File: src/rtl/mem_port_arbiter_if.sv
`default_nettype none
// ============================================================================
// Module   : mem_port_arbiter_if
// Purpose  : Fetch, load/store and memory-side signals of mem_port_arbiter.
// Revision : 1.0  initial release
// ============================================================================
interface mem_port_arbiter_if #(
    parameter int DW = 16,
    parameter int AW = 16
);
    logic          if_req;
    logic [AW-1:0] if_addr;
    logic          if_ack;
    logic [DW-1:0] if_rdata;

    logic          d_req;
    logic          d_we;
    logic [AW-1:0] d_addr;
    logic [DW-1:0] d_wdata;
    logic          d_ack;
    logic [DW-1:0] d_rdata;

    logic          mem_re;
    logic          mem_we;
    logic [AW-1:0] mem_addr;
    logic [DW-1:0] mem_wdata;
    logic [DW-1:0] mem_rdata;

    logic          stall;

    modport slave (
        input  if_req, if_addr, d_req, d_we, d_addr, d_wdata, mem_rdata,
        output if_ack, if_rdata, d_ack, d_rdata,
        output mem_re, mem_we, mem_addr, mem_wdata, stall
    );

    modport master (
        output if_req, if_addr, d_req, d_we, d_addr, d_wdata, mem_rdata,
        input  if_ack, if_rdata, d_ack, d_rdata,
        input  mem_re, mem_we, mem_addr, mem_wdata, stall
    );
endinterface
`default_nettype wire

File: src/rtl/mem_port_arbiter.sv
`default_nettype none
// ============================================================================
// Module   : mem_port_arbiter
// Purpose  : Shares one fixed-latency memory port between instruction fetch
//            and load/store; one-cycle acks plus a combinational pipeline stall.
//            Build option ARB_ROUND_ROBIN_EN selects round-robin tie-breaking,
//            otherwise data has fixed priority.
// Revision : 1.0  initial release
// ============================================================================
module mem_port_arbiter #(
    parameter int DW      = 16,
    parameter int AW      = 16,
    parameter int MEM_LAT = 1
) (
    input  wire logic         clk,
    input  wire logic         rst_n,
    mem_port_arbiter_if.slave bus
);
    localparam int                 c_CNT_W    = 4;
    localparam logic [c_CNT_W-1:0] c_CNT_LOAD = c_CNT_W'(MEM_LAT - 1);
    localparam logic [c_CNT_W-1:0] c_CNT_ONE  = c_CNT_W'(1);

    typedef enum logic [1:0] {
        ST_IDLE   = 2'd0,
        ST_ACCESS = 2'd1,
        ST_RESP   = 2'd2
    } state_t;

    state_t             r_state;
    state_t             w_state_nxt;
    logic [c_CNT_W-1:0] r_cnt;
    logic               r_sel_d;
    logic               r_we;
    logic [AW-1:0]      r_addr;
    logic [DW-1:0]      r_wdata;
    logic [DW-1:0]      r_if_rdata;
    logic [DW-1:0]      r_d_rdata;

    logic               w_any_req;
    logic               w_grant;
    logic               w_grant_d;
    logic               w_last_beat;
    logic               w_mem_re;
    logic               w_mem_we;
    logic               w_if_ack;
    logic               w_d_ack;

    assign w_any_req   = bus.if_req | bus.d_req;
    assign w_grant     = (r_state == ST_IDLE) & w_any_req;
    assign w_last_beat = (r_state == ST_ACCESS) & (r_cnt == '0);

`ifdef ARB_ROUND_ROBIN_EN
    // Remembers whether data won the previous grant; 0 (fetch) after reset.
    logic r_last_d;

    assign w_grant_d = bus.d_req & (~bus.if_req | ~r_last_d);

    always_ff @(posedge clk or negedge rst_n) begin
        if (!rst_n) begin
            r_last_d <= 1'b0;
        end else if (w_grant) begin
            r_last_d <= w_grant_d;
        end
    end
`else
    assign w_grant_d = bus.d_req;
`endif

    always_ff @(posedge clk or negedge rst_n) begin
        if (!rst_n) begin
            r_state <= ST_IDLE;
        end else begin
            r_state <= w_state_nxt;
        end
    end

    always_comb begin
        w_state_nxt = r_state;
        w_mem_re    = 1'b0;
        w_mem_we    = 1'b0;
        w_if_ack    = 1'b0;
        w_d_ack     = 1'b0;
        case (r_state)
            ST_IDLE: begin
                if (w_any_req) begin
                    w_state_nxt = ST_ACCESS;
                end
            end
            ST_ACCESS: begin
                w_mem_re = ~r_we;
                w_mem_we = r_we;
                if (r_cnt == '0) begin
                    w_state_nxt = ST_RESP;
                end
            end
            ST_RESP: begin
                w_if_ack    = ~r_sel_d;
                w_d_ack     = r_sel_d;
                w_state_nxt = ST_IDLE;
            end
            default: begin
                w_state_nxt = ST_IDLE;
            end
        endcase
    end

    // Requester inputs are captured only at the grant edge.
    always_ff @(posedge clk or negedge rst_n) begin
        if (!rst_n) begin
            r_cnt   <= '0;
            r_sel_d <= 1'b0;
            r_we    <= 1'b0;
            r_addr  <= '0;
            r_wdata <= '0;
        end else if (w_grant) begin
            r_cnt   <= c_CNT_LOAD;
            r_sel_d <= w_grant_d;
            r_we    <= w_grant_d & bus.d_we;
            r_addr  <= w_grant_d ? bus.d_addr : bus.if_addr;
            r_wdata <= w_grant_d ? bus.d_wdata : '0;
        end else if ((r_state == ST_ACCESS) && (r_cnt != '0)) begin
            r_cnt <= r_cnt - c_CNT_ONE;
        end
    end

    always_ff @(posedge clk or negedge rst_n) begin
        if (!rst_n) begin
            r_if_rdata <= '0;
            r_d_rdata  <= '0;
        end else if (w_last_beat && !r_we) begin
            if (r_sel_d) begin
                r_d_rdata <= bus.mem_rdata;
            end else begin
                r_if_rdata <= bus.mem_rdata;
            end
        end
    end

    assign bus.mem_re    = w_mem_re;
    assign bus.mem_we    = w_mem_we;
    assign bus.mem_addr  = r_addr;
    assign bus.mem_wdata = r_wdata;
    assign bus.if_ack    = w_if_ack;
    assign bus.d_ack     = w_d_ack;
    assign bus.if_rdata  = r_if_rdata;
    assign bus.d_rdata   = r_d_rdata;
    assign bus.stall     = (bus.if_req & ~w_if_ack) | (bus.d_req & ~w_d_ack);

endmodule
`default_nettype wire
File: src/flat_wrapper.sv
// flat-port wrapper written by rule: the top's interface ports become plain ports
module mem_port_arbiter_flat 
#(
    parameter int DW      = 16,
    parameter int AW      = 16,
    parameter int MEM_LAT = 1
)
  (clk, rst_n, bus_if_req, bus_if_addr, bus_d_req, bus_d_we, bus_d_addr, bus_d_wdata, bus_mem_rdata, bus_if_ack, bus_if_rdata, bus_d_ack, bus_d_rdata, bus_mem_re, bus_mem_we, bus_mem_addr, bus_mem_wdata, bus_stall);
  mem_port_arbiter_if #(.DW(DW), .AW(AW)) bus_i ();
  input  wire logic clk;
  input  wire logic rst_n;
  input wire logic [$bits(bus_i.if_req)-1:0] bus_if_req;
  input wire logic [$bits(bus_i.if_addr)-1:0] bus_if_addr;
  input wire logic [$bits(bus_i.d_req)-1:0] bus_d_req;
  input wire logic [$bits(bus_i.d_we)-1:0] bus_d_we;
  input wire logic [$bits(bus_i.d_addr)-1:0] bus_d_addr;
  input wire logic [$bits(bus_i.d_wdata)-1:0] bus_d_wdata;
  input wire logic [$bits(bus_i.mem_rdata)-1:0] bus_mem_rdata;
  output wire logic [$bits(bus_i.if_ack)-1:0] bus_if_ack;
  output wire logic [$bits(bus_i.if_rdata)-1:0] bus_if_rdata;
  output wire logic [$bits(bus_i.d_ack)-1:0] bus_d_ack;
  output wire logic [$bits(bus_i.d_rdata)-1:0] bus_d_rdata;
  output wire logic [$bits(bus_i.mem_re)-1:0] bus_mem_re;
  output wire logic [$bits(bus_i.mem_we)-1:0] bus_mem_we;
  output wire logic [$bits(bus_i.mem_addr)-1:0] bus_mem_addr;
  output wire logic [$bits(bus_i.mem_wdata)-1:0] bus_mem_wdata;
  output wire logic [$bits(bus_i.stall)-1:0] bus_stall;
  assign bus_i.if_req = bus_if_req;
  assign bus_i.if_addr = bus_if_addr;
  assign bus_i.d_req = bus_d_req;
  assign bus_i.d_we = bus_d_we;
  assign bus_i.d_addr = bus_d_addr;
  assign bus_i.d_wdata = bus_d_wdata;
  assign bus_i.mem_rdata = bus_mem_rdata;
  assign bus_if_ack = bus_i.if_ack;
  assign bus_if_rdata = bus_i.if_rdata;
  assign bus_d_ack = bus_i.d_ack;
  assign bus_d_rdata = bus_i.d_rdata;
  assign bus_mem_re = bus_i.mem_re;
  assign bus_mem_we = bus_i.mem_we;
  assign bus_mem_addr = bus_i.mem_addr;
  assign bus_mem_wdata = bus_i.mem_wdata;
  assign bus_stall = bus_i.stall;
  mem_port_arbiter #(.DW(DW), .AW(AW), .MEM_LAT(MEM_LAT)) u_core (.clk(clk), .rst_n(rst_n), .bus(bus_i));
endmodule
File: config.mk
export PLATFORM = ihp-sg13g2
export DESIGN_NAME = mem_port_arbiter_flat
export DESIGN_NICKNAME = d
export VERILOG_FILES = /design/src/rtl/mem_port_arbiter_if.sv /design/src/rtl/mem_port_arbiter.sv /design/src/flat_wrapper.sv
export SDC_FILE = /design/constraint.sdc
export NUM_CORES = 1
export LEC_CHECK = 0
export ABC_AREA = 1
export BUFFER_PORTS_ARGS = -buffer_cell sg13g2_buf_2
export CORE_MARGIN = 30
export CORE_UTILIZATION = 40
export CTS_BUF_LIST = sg13g2_buf_8
export DETAILED_ROUTE_END_ITERATION = 6
export PLACE_DENSITY = 0.68
export REMOVE_ABC_BUFFERS = 1
export SLEW_MARGIN = 20
export SYNTH_ARGS = -nofsm -noshare
export SYNTH_HDL_FRONTEND = slang
export SYNTH_SLANG_ARGS = --single-unit
File: constraint.sdc
create_clock -name clk -period 2.51 [get_ports clk]
set_input_delay 0.3765 -clock clk [delete_from_list [all_inputs] [get_ports clk]]
set_output_delay 0.3765 -clock clk [all_outputs]
set_load 0.005 [all_outputs]
Word-level counts from Yosys, hierarchy flattened
Cells that the tools add are included.

cells by class
  div/mod/pow operators = 0
  eq/ne operators = 4
  multipliers = 0
  reductions and logical operators = 10
  order comparisons = 0
  add/sub/neg operators = 1
  bitwise gates (word level) = 11
  shifts and indexed selects = 0
  muxes and demuxes = 11

operator list
  cell                   count
  $mux W16               2
  $mux W4                2
  $reduce_and A2 Y1      3
  $and A1 B1 Y1          5
  $logic_not A4 Y1       1
  $mux W1                4
  $mux W2                2
  $ne A2 B1 Y1 const B   2
  $not A1 Y1             4
  $pmux W2 S2            1
  $reduce_bool A4 Y1     1
  $sub A4 B1 Y4 const B  1
  $eq A2 B1 Y1 const B   1
  $eq A2 B2 Y1 const B   1
  $logic_and A1 B1 Y1    2
  $logic_not A2 Y1       1
  $or A1 B1 Y1           2
  $reduce_bool A2 Y1     1
  $logic_not A1 Y1       1

storage, ports and cells
  bits in writable memories = 0
  word-level logic and storage cells = 45
  memory bits (read-only) = 0
  bits in latches = 0
  bits in registers = 72
  output and inout bits = 69
  memories kept = 0

Depth between registers and ports, before layout
Gate-level depths: netlist of run 1.

  depth in word-level cells = 5
  gate-level depth with buffers = 8
  depth with buffers taken out = 6

Least setup slack after synthesis of run 1
No wires, ideal clock.

  kind = in2out
  start = input port bus_d_req
  end = output port bus_stall
  path buffers = 1
  data required time = 2.134 ns
  data arrival time = 0.707 ns
  stages = 3
  setup slack = 1.427 ns
  cell sequence = inv_1 > buf_1 > o21ai_1

between the ends
  cells in the longest elaborated chain, start to end = 2

RTL lines
  item                line                     RTL
  start: declaration  flat_wrapper.sv:14       input wire logic [$bits(bus_i.d_req)-1:0] bus_d_req;
  $and A1 B1 Y1       mem_port_arbiter.sv:147  assign bus.stall = (bus.if_req & ~w_if_ack) | (bus.d_req & ~w_d_ack);
  $or A1 B1 Y1        mem_port_arbiter.sv:147
  end: declaration    flat_wrapper.sv:27       output wire logic [$bits(bus_i.stall)-1:0] bus_stall;

No other way between the ends.

Worst setup path in the final report of run 1
  start = register u_core.r_sel_d
  end = output port bus_stall

between the ends
  cells in the longest elaborated chain, start to end = 5

RTL lines
  item                         line                     RTL
  start: declaration           mem_port_arbiter.sv:32   logic r_sel_d;
  start signal: assignment     mem_port_arbiter.sv:117  r_sel_d <= w_grant_d;
  $not A1 Y1 (no source line)  -
  $mux W1                      mem_port_arbiter.sv:83   case (r_state)
  $not A1 Y1                   mem_port_arbiter.sv:147
  $and A1 B1 Y1                mem_port_arbiter.sv:147
  $or A1 B1 Y1 *               mem_port_arbiter.sv:147

Mark *: on every way between the ends. The rest lies on a longest branch, timed or not.

==> results.json, run 1 <==
{
  "avgSynthCellArea_um2": 16.8,
  "cts_buffers": 17,
  "cap_violations": 0,
  "rsz0062_at_grt": "no",
  "cts_tree": "built",
  "synth_cell_types": 17,
  "ant_nets": 0,
  "dr.pass1.iters": 4,
  "tightest_slew_ns": 0.353,
  "vias": 2796,
  "slew_headroom_pct": 85.9,
  "coreArea_um2": 14600,
  "antenna_found_initial": 0,
  "worstPathRequired_ns": 2.13,
  "drv_slew": 0,
  "die_w_um": 181,
  "postCtsHoldBufs": 0,
  "fanout_violations": 1,
  "syn-cell-area_um2": 5890,
  "wire_per_inst_um": 27.0,
  "taps": 0,
  "cp.arrival_ns": 0.92,
  "final_util_pct": 51.6,
  "clock_skew_ns": 0.00274,
  "synth_cells": 350,
  "synthTopCellsByArea": "dfrbpq_1 60%, nand2_1 13%, o21ai_1 8.6%, nand3_1 5.7%, nand2b_1 2.5%",
  "path_max_fanout": 8,
  "cellPowerDensity_nw_per_um2": 607,
  "drive_gt1_share_pct": 31.9,
  "synthFlopType": "dfrbpq_1",
  "place_congestion": 0.587,
  "crit_type": "reg2out",
  "yosysSeqAreaShare_pct": 59.9,
  "h-tree-depth": 4,
  "hold_class": "reg2reg",
  "drcViolationCount": 0,
  "n_fill_cell": 862,
  "yosys_warnings": 1,
  "grt_pass1_wl_mm": 20.7,
  "regArea_um2": 3530,
  "cts_resized": 0,
  "diodes": 0,
  "grt_pass1_vias": 2989,
  "multi_input_area_um2": 1920,
  "yosys.cell_count.top_type": "nand2_1",
  "yosysTopAreaCell": "dfrbpq_1",
  "die-area_um2": 32900,
  "hold_viol": 0,
  "grt_overflow": 0,
  "clock_latency_ns": 0.22,
  "fmax_ghz": 0.773,
  "io_pins": 138,
  "start_util_pct": 40.2,
  "viasPerCell": 5.31,
  "fin_crit_ns": 1.29,
  "area_growth_pct": 28.2,
  "routed_wl_mm": 14.3,
  "violations": "fanout limit",
  "dpl.hpwl_mm": 12.0,
  "cts.sinks": 72,
  "status": "finished, violations left",
  "nets": 590,
  "yosys.area_share.simple_pct": 23.7,
  "io_buffers": 137,
  "synth.top_cell.area_share_pct": 59.9,
  "leakage_nw": 485,
  "finalSetupViolations": 0,
  "ys_ff_latch": 72,
  "grt_max_degree": 17,
  "crit_path_start_kind": "flip-flop",
  "tns_ns": 0,
  "fp.dieH_um": 181,
  "cts_setup_buffers": 0,
  "grt_usage_pct": 5.80,
  "cts_buffer_depth": 2,
  "finalCritPeriodShare_pct": 51.5,
  "synth_comb_area_leader": "simple AND/OR/NAND/NOR gates",
  "cts_root_buffer": "buf_8",
  "drt_iter0_markers": 96,
  "rows": 32,
  "ir_worst_vdd_v": 0.0121,
  "synth_commonest_cells": "105 x nand2_1, 72 x dfrbpq_1, 56 x o21ai_1",
  "cp-end-kind": "output port",
  "synth.area.mux_share_pct": 0,
  "p_total_mw": 4.58,
  "synth_xor_area_share_pct": 0.247,
  "clk_pin_slew_worst_paths_ns": 0.03,
  "synth-compound-area-share_pct": 8.63
}
[area by class of cell]
type	instances	area share [%]
timing repair buffer	172	19.9
clock buffer	17	5.31
inverter	27	2.04
multi-input combinational	231	25.4
sequential	72	46.7
clock inverter	8	0.577
[critical path, cell delays in order, from the launching register on]
cell      delay (ns)
dfrbpq_1        0.28
inv_2           0.12
nor2_1          0.12
o21ai_1         0.08
buf_2           0.10
[state kept, by name, summed over array words and instances (netlist names)]
register and count:
u_core.bus.if_rdata 16, u_core.r_we 1, u_core.r_state 2, u_core.bus.mem_wdata 16, u_core.bus.d_rdata 16, u_core.bus.mem_addr 16
u_core.r_sel_d 1, u_core.r_cnt 4
[power by group]
| group | switching, mW | total (mW) | internal [mW] |
|---|---|---|---|
| combinational | 0.701 | 1.25 | 0.549 |
| clock | 0.305 | 0.806 | 0.501 |
| sequential | 0.195 | 2.53 | 2.33 |
[final timing paths]
| kind | start | to | slack (ns) | cells past startpoint |
|---|---|---|---|---|
| setup / recovery | u_core.r_sel_d$_DFFE_PN0P_ | bus_stall | 1.22 | 4 |
| hold / removal | u_core.bus.d_rdata[8]$_DFFE_PN0P_ | u_core.bus.d_rdata[8]$_DFFE_PN0P_ | 0.28 | 2 |
| setup reg to reg | u_core.r_cnt[2]$_DFFE_PN0P_ | u_core.bus.if_rdata[15]$_DFFE_PN0P_ | 1.30 | 8 |
| hold reg to reg | u_core.bus.d_rdata[8]$_DFFE_PN0P_ | u_core.bus.d_rdata[8]$_DFFE_PN0P_ | 0.28 | 2 |
| max in group asynchronous | rst_n | u_core.bus.d_rdata[14]$_DFFE_PN0P_ | 1.42 | 4 |
| min in group asynchronous | rst_n | u_core.bus.mem_wdata[12]$_DFFE_PN0P_ | 0.36 | 1 |
[metrics by stage]
stage	hold WS [ns]	instances	setup slack, ns	cell area (um^2)
floorplan	0.266	330	0.461	5600
global placement	0.275	502	1.12	7100
detailed placement	0.279	502	1.10	7100
CTS	0.286	527	1.19	7550
global route	0.298	527	1.10	7550
finish	0.283	527	1.22	7550
[cell usage in the layout (no fill, tap or decap), drive strengths merged]
master  count
o21ai      56
buf       189
nand2b     16
nand3      37
dfrbpq     72
inv        35
nor3        1
nor2       12
nand2     108
xor2        1
[routing by layer]
metal | global-route usage [%] | routed length [um] | up-vias
Metal5 | 0 | 0 | -
Metal4 | 0 | 70 | 0
Metal3 | 11.0 | 7640 | 14
Metal2 | 12.3 | 6540 | 1258
Metal1 | - | - | 1524
[cell families (layout without fill, tap and decap cells)]
family,count (synthesis),count (layout)
compound gates,56,56
xor+xnor,1,1
simple gates,174,174
flops,72,72
buf+inv,47,224
Note: power is estimated with default switching activity, not from simulation.
==> run 2, diff against run 1 <==
==> constraint.sdc (replaced) <==
create_clock -name clk -period 1.3 [get_ports clk]
set_input_delay 0.195 -clock clk [delete_from_list [all_inputs] [get_ports clk]]
set_output_delay 0.195 -clock clk [all_outputs]
set_load 0.005 [all_outputs]
==> results.json, run 2 (synthesis results as in run 1) <==
{
  "status": "finished, violations left",
  "violations": "fanout limit",
  "ir_worst_vdd_v": 0.0153,
  "cts_setup_buffers": 0,
  "cp.arrival_ns": 0.93,
  "drive_gt1_share_pct": 32.0,
  "final_common_cell": "buf_2",
  "diodes": 0,
  "hold_viol": 0,
  "cts_resized": 0,
  "antenna_found_initial": 0,
  "leakage_nw": 483,
  "regArea_um2": 3530,
  "path_max_fanout": 8,
  "cts_tree": "built",
  "fanout_violations": 1,
  "finalCritPeriodShare_pct": 86.3,
  "area_growth_pct": 29.4,
  "start_util_pct": 40.2,
  "die-area_um2": 32900,
  "r2r_start": "u_core.r_state[0]$_DFFE_PN0P_",
  "drv_slew": 0,
  "dpl.hpwl_mm": 12.3,
  "finalSetupViolations": 0,
  "final_util_pct": 52.1,
  "clk_pin_slew_worst_paths_ns": 0.03,
  "rrSetupSlack_ns": 0.27,
  "whs_endpoint": "u_core.bus.mem_wdata[1]$_DFFE_PN0P_",
  "vias": 2735,
  "cp-end-kind": "output port",
  "taps": 0,
  "wire_per_inst_um": 27.2,
  "dp_slack_ns": 0.280,
  "drcViolationCount": 0,
  "n_fill_cell": 862,
  "nets": 595,
  "cellPowerDensity_nw_per_um2": 1170,
  "reg2reg_to": "u_core.bus.if_rdata[13]$_DFFE_PN0P_",
  "tightest_slew_ns": 0.229,
  "routed_wl_mm": 14.5,
  "crit_type": "reg2out",
  "worstHoldStart": "bus_d_wdata[1]",
  "cts_buffers": 17,
  "grt_overflow": 0,
  "grt_usage_pct": 5.85,
  "multi_input_area_um2": 1920,
  "hold_ws_ns": 0.141,
  "drt_iter0_markers": 86,
  "cts_buffer_depth": 2,
  "io_pins": 138,
  "fp.dieH_um": 181,
  "slew_headroom_pct": 90.9,
  "final_cell_mix": "140 x buf_2, 105 x nand2_1, 72 x dfrbpq_1",
  "die_w_um": 181,
  "grt_pass1_wl_mm": 21.1,
  "coreArea_um2": 14600,
  "hold-path-cell-count": 3,
  "place_congestion": 0.577,
  "layout_setup_ws_ns": 0.178,
  "cts.sinks": 72,
  "postCtsHoldBufs": 0,
  "h-tree-depth": 4,
  "cap_violations": 0,
  "p_total_mw": 8.91,
  "dr.pass1.iters": 4,
  "fmax_ghz": 0.891,
  "viasPerCell": 5.14,
  "io_buffers": 137,
  "clock_latency_ns": 0.22,
  "ant_nets": 0,
  "rows": 32,
  "cts_root_buffer": "buf_8",
  "fin_crit_ns": 1.12,
  "crit_path_start_kind": "flip-flop",
  "grt_max_degree": 17,
  "grt_pass1_vias": 3031,
  "hold_class": "in2reg",
  "reg2regPathDepth": 8,
  "worstPathRequired_ns": 1.11,
  "clock_skew_ns": 0.00264,
  "rsz0062_at_grt": "no"
}
## run 2: changes by cell type in the layout (fill, tap and decap cells not counted)
cell | previous run | this run
buf_1 | 32 | 35
buf_8 | 17 | 19
## run 2: critical path, stage by stage (launching register included)
cell and delay, ns:
dfrbpq_1 0.25, buf_1 0.20, o21ai_1 0.10, o21ai_1 0.05, buf_2 0.10
## run 2: per-stage QoR
step / instances / TNS [ns] / cell area (um^2)
final: 532 / 0 / 7620
after global placement: 507 / 0 / 7170
after global routing: 532 / 0 / 7620
after floorplan: 330 / -18.94 / 5600
after detailed placement: 507 / 0 / 7170
after CTS: 532 / 0 / 7620
## run 2: how the worst max path moves through the flow
stage,start,to,slack [ns],cells past startpoint
final,u_core.r_sel_d$_DFFE_PN0P_,bus_stall,0.18,4
after detailed placement,u_core.r_cnt[2]$_DFFE_PN0P_,u_core.bus.if_rdata[5]$_DFFE_PN0P_,0.28,7
after global placement,bus_d_req,u_core.bus.mem_addr[9]$_DFFE_PN0P_,0.30,6
after CTS,u_core.r_sel_d$_DFFE_PN0P_,bus_stall,0.15,4
after global routing,u_core.r_sel_d$_DFFE_PN0P_,bus_stall,0.09,4
after floorplan,bus_d_req,u_core.r_sel_d$_DFFE_PN0P_,-0.57,3
## run 2: cell type report
type	instances	area share, %
clock inverter	8	0.572
multi-input combinational	231	25.2
clock buffer	17	5.26
timing repair buffer	177	20.6
inverter	27	2.02
sequential	72	46.3
## run 2: power by group
group / internal (mW) / switching, mW
clock network: 0.968 / 0.589
logic: 1.10 / 1.37
registers: 4.50 / 0.376
total: 6.57 / 2.34
## run 2: routing by layer
metal / vias up / GRT usage (%) / wire [um]
Metal1: 1540 / - / -
Metal2: 1180 / 12.8 / 6940
Metal3: 15 / 10.8 / 7500
Metal4: 0 / 0 / 36
Metal5: - / 0 / 0
==> run 3, diff against run 2 <==
==> constraint.sdc (replaced) <==
create_clock -name clk -period 1.3 [get_ports clk]
set_input_delay 0.195 -clock clk [delete_from_list [all_inputs] [get_ports clk]]
set_output_delay 0.195 -clock clk [all_outputs]
set_load 0.02 [all_outputs]
==> results.json, run 3 (synthesis results as in run 1) <==
{
  "grt_overflow": 0,
  "cts_buffers": 17,
  "cts_root_buffer": "buf_8",
  "grt.metal2_usage_pct": 12.8,
  "grt_usage_pct": 5.91,
  "cp.arrival_ns": 0.95,
  "hold_class": "in2reg",
  "cts_buffer_depth": 2,
  "taps": 0,
  "vias": 2732,
  "dpl.hpwl_mm": 12.5,
  "crit_slowest_cell": "dfrbpq_1",
  "crit_buf_inv": 2,
  "dr.pass1.iters": 4,
  "slowest_delay_ns": 0.25,
  "cp-end-kind": "output port",
  "final_util_pct": 51.8,
  "antenna_found_initial": 0,
  "layout_setup_ws_ns": 0.155,
  "drv_slew": 0,
  "hold_ws_ns": 0.145,
  "routed_wl_mm": 14.7,
  "gr-usage-metal3_pct": 11.0,
  "drcViolationCount": 0,
  "finalSetupViolations": 0,
  "rsz0062_at_grt": "no",
  "place_congestion": 0.587,
  "grt_pass1_wl_mm": 21.2,
  "h-tree-depth": 4,
  "start_util_pct": 40.2,
  "diodes": 0,
  "viasPerCell": 5.15,
  "hold_viol": 0,
  "cts.sinks": 72,
  "slew_headroom_pct": 91.0,
  "grt_use_metal4_pct": 0,
  "grt_max_degree": 17,
  "rows": 32,
  "cts_tree": "built",
  "drive_gt1_share_pct": 31.5,
  "ant_nets": 0,
  "cts_resized": 0,
  "coreArea_um2": 14600,
  "final_area_um2": 7580,
  "io_pins": 138,
  "grt_pass1_vias": 2985,
  "fp.dieH_um": 181,
  "io_buffers": 137,
  "wire_per_inst_um": 27.6,
  "cts_setup_buffers": 0,
  "p_total_mw": 9.43,
  "fmax_ghz": 0.874,
  "tns_ns": 0,
  "dp_cells": 506,
  "cp_common_cell": "o21ai_1",
  "cellPowerDensity_nw_per_um2": 1240,
  "final_cell_mix": "138 x buf_2, 105 x nand2_1, 72 x dfrbpq_1",
  "grt.busiest_layer": "Metal2",
  "rrSetupSlack_ns": 0.27,
  "crit_type": "reg2out",
  "status": "finished, violations left",
  "area_growth_pct": 28.8,
  "crit_path_start_kind": "flip-flop",
  "fin_crit_ns": 1.14,
  "path_max_fanout": 8,
  "die_w_um": 181,
  "dp_slack_ns": 0.271,
  "drt_iter0_markers": 82,
  "path_delay_family": "buffers and inverters",
  "place_area_um2": 7140,
  "violations": "fanout limit",
  "worstPathRequired_ns": 1.11,
  "nets": 594,
  "ir_worst_vdd_v": 0.0223,
  "finalNonFillerCells": 531,
  "clock_skew_ns": 0.00323,
  "leakage_nw": 487,
  "final_common_cell": "buf_2",
  "crit_chain": "buf_1 -> o21ai_1 -> o21ai_1 -> buf_2",
  "die-area_um2": 32900,
  "clock_latency_ns": 0.22,
  "cap_violations": 0,
  "clk_pin_slew_worst_paths_ns": 0.03,
  "fanout_violations": 1,
  "tightest_slew_ns": 0.226,
  "finalCritPeriodShare_pct": 88.1,
  "postCtsHoldBufs": 0
}
-- run 3: per-layer routing --
metal	wire, um	part of all wire [%]
Metal5	0	0
Metal4	43	0.29
Metal3	7630	52
Metal2	6980	48
-- run 3: path summary, 6_finish.rpt --
check,start,to,depth (start not counted)
min in group asynchronous,rst_n,u_core.bus.d_rdata[15]$_DFFE_PN0P_,2
max in group asynchronous,rst_n,u_core.bus.mem_wdata[11]$_DFFE_PN0P_,3
hold reg to reg,u_core.bus.d_rdata[8]$_DFFE_PN0P_,u_core.bus.d_rdata[8]$_DFFE_PN0P_,2
hold / removal,bus_d_wdata[14],u_core.bus.mem_wdata[14]$_DFFE_PN0P_,3
setup / recovery,u_core.r_sel_d$_DFFE_PN0P_,bus_stall,4
setup reg to reg,u_core.r_state[0]$_DFFE_PN0P_,u_core.bus.d_rdata[9]$_DFFE_PN0P_,7
-- run 3: final cells by class --
class | count | area [um^2]
multi-input combinational | 231 | 1920
sequential | 72 | 3530
inverter | 27 | 154
timing repair buffer | 176 | 1530
clock inverter | 8 | 43.5
clock buffer | 17 | 401
fill | 861 | 7050
-- run 3: worst min-delay path: cells and delay by family --
kind                   cells  cell delay, ns
buffers and inverters      2            0.09
AO/OA/AOI/OAI              1            0.05
-- run 3: power by group --
group          switching (mW)  internal, mW
sequential              0.383          4.50
clock                   0.588         0.968
combinational            1.90          1.08
total                    2.87          6.56
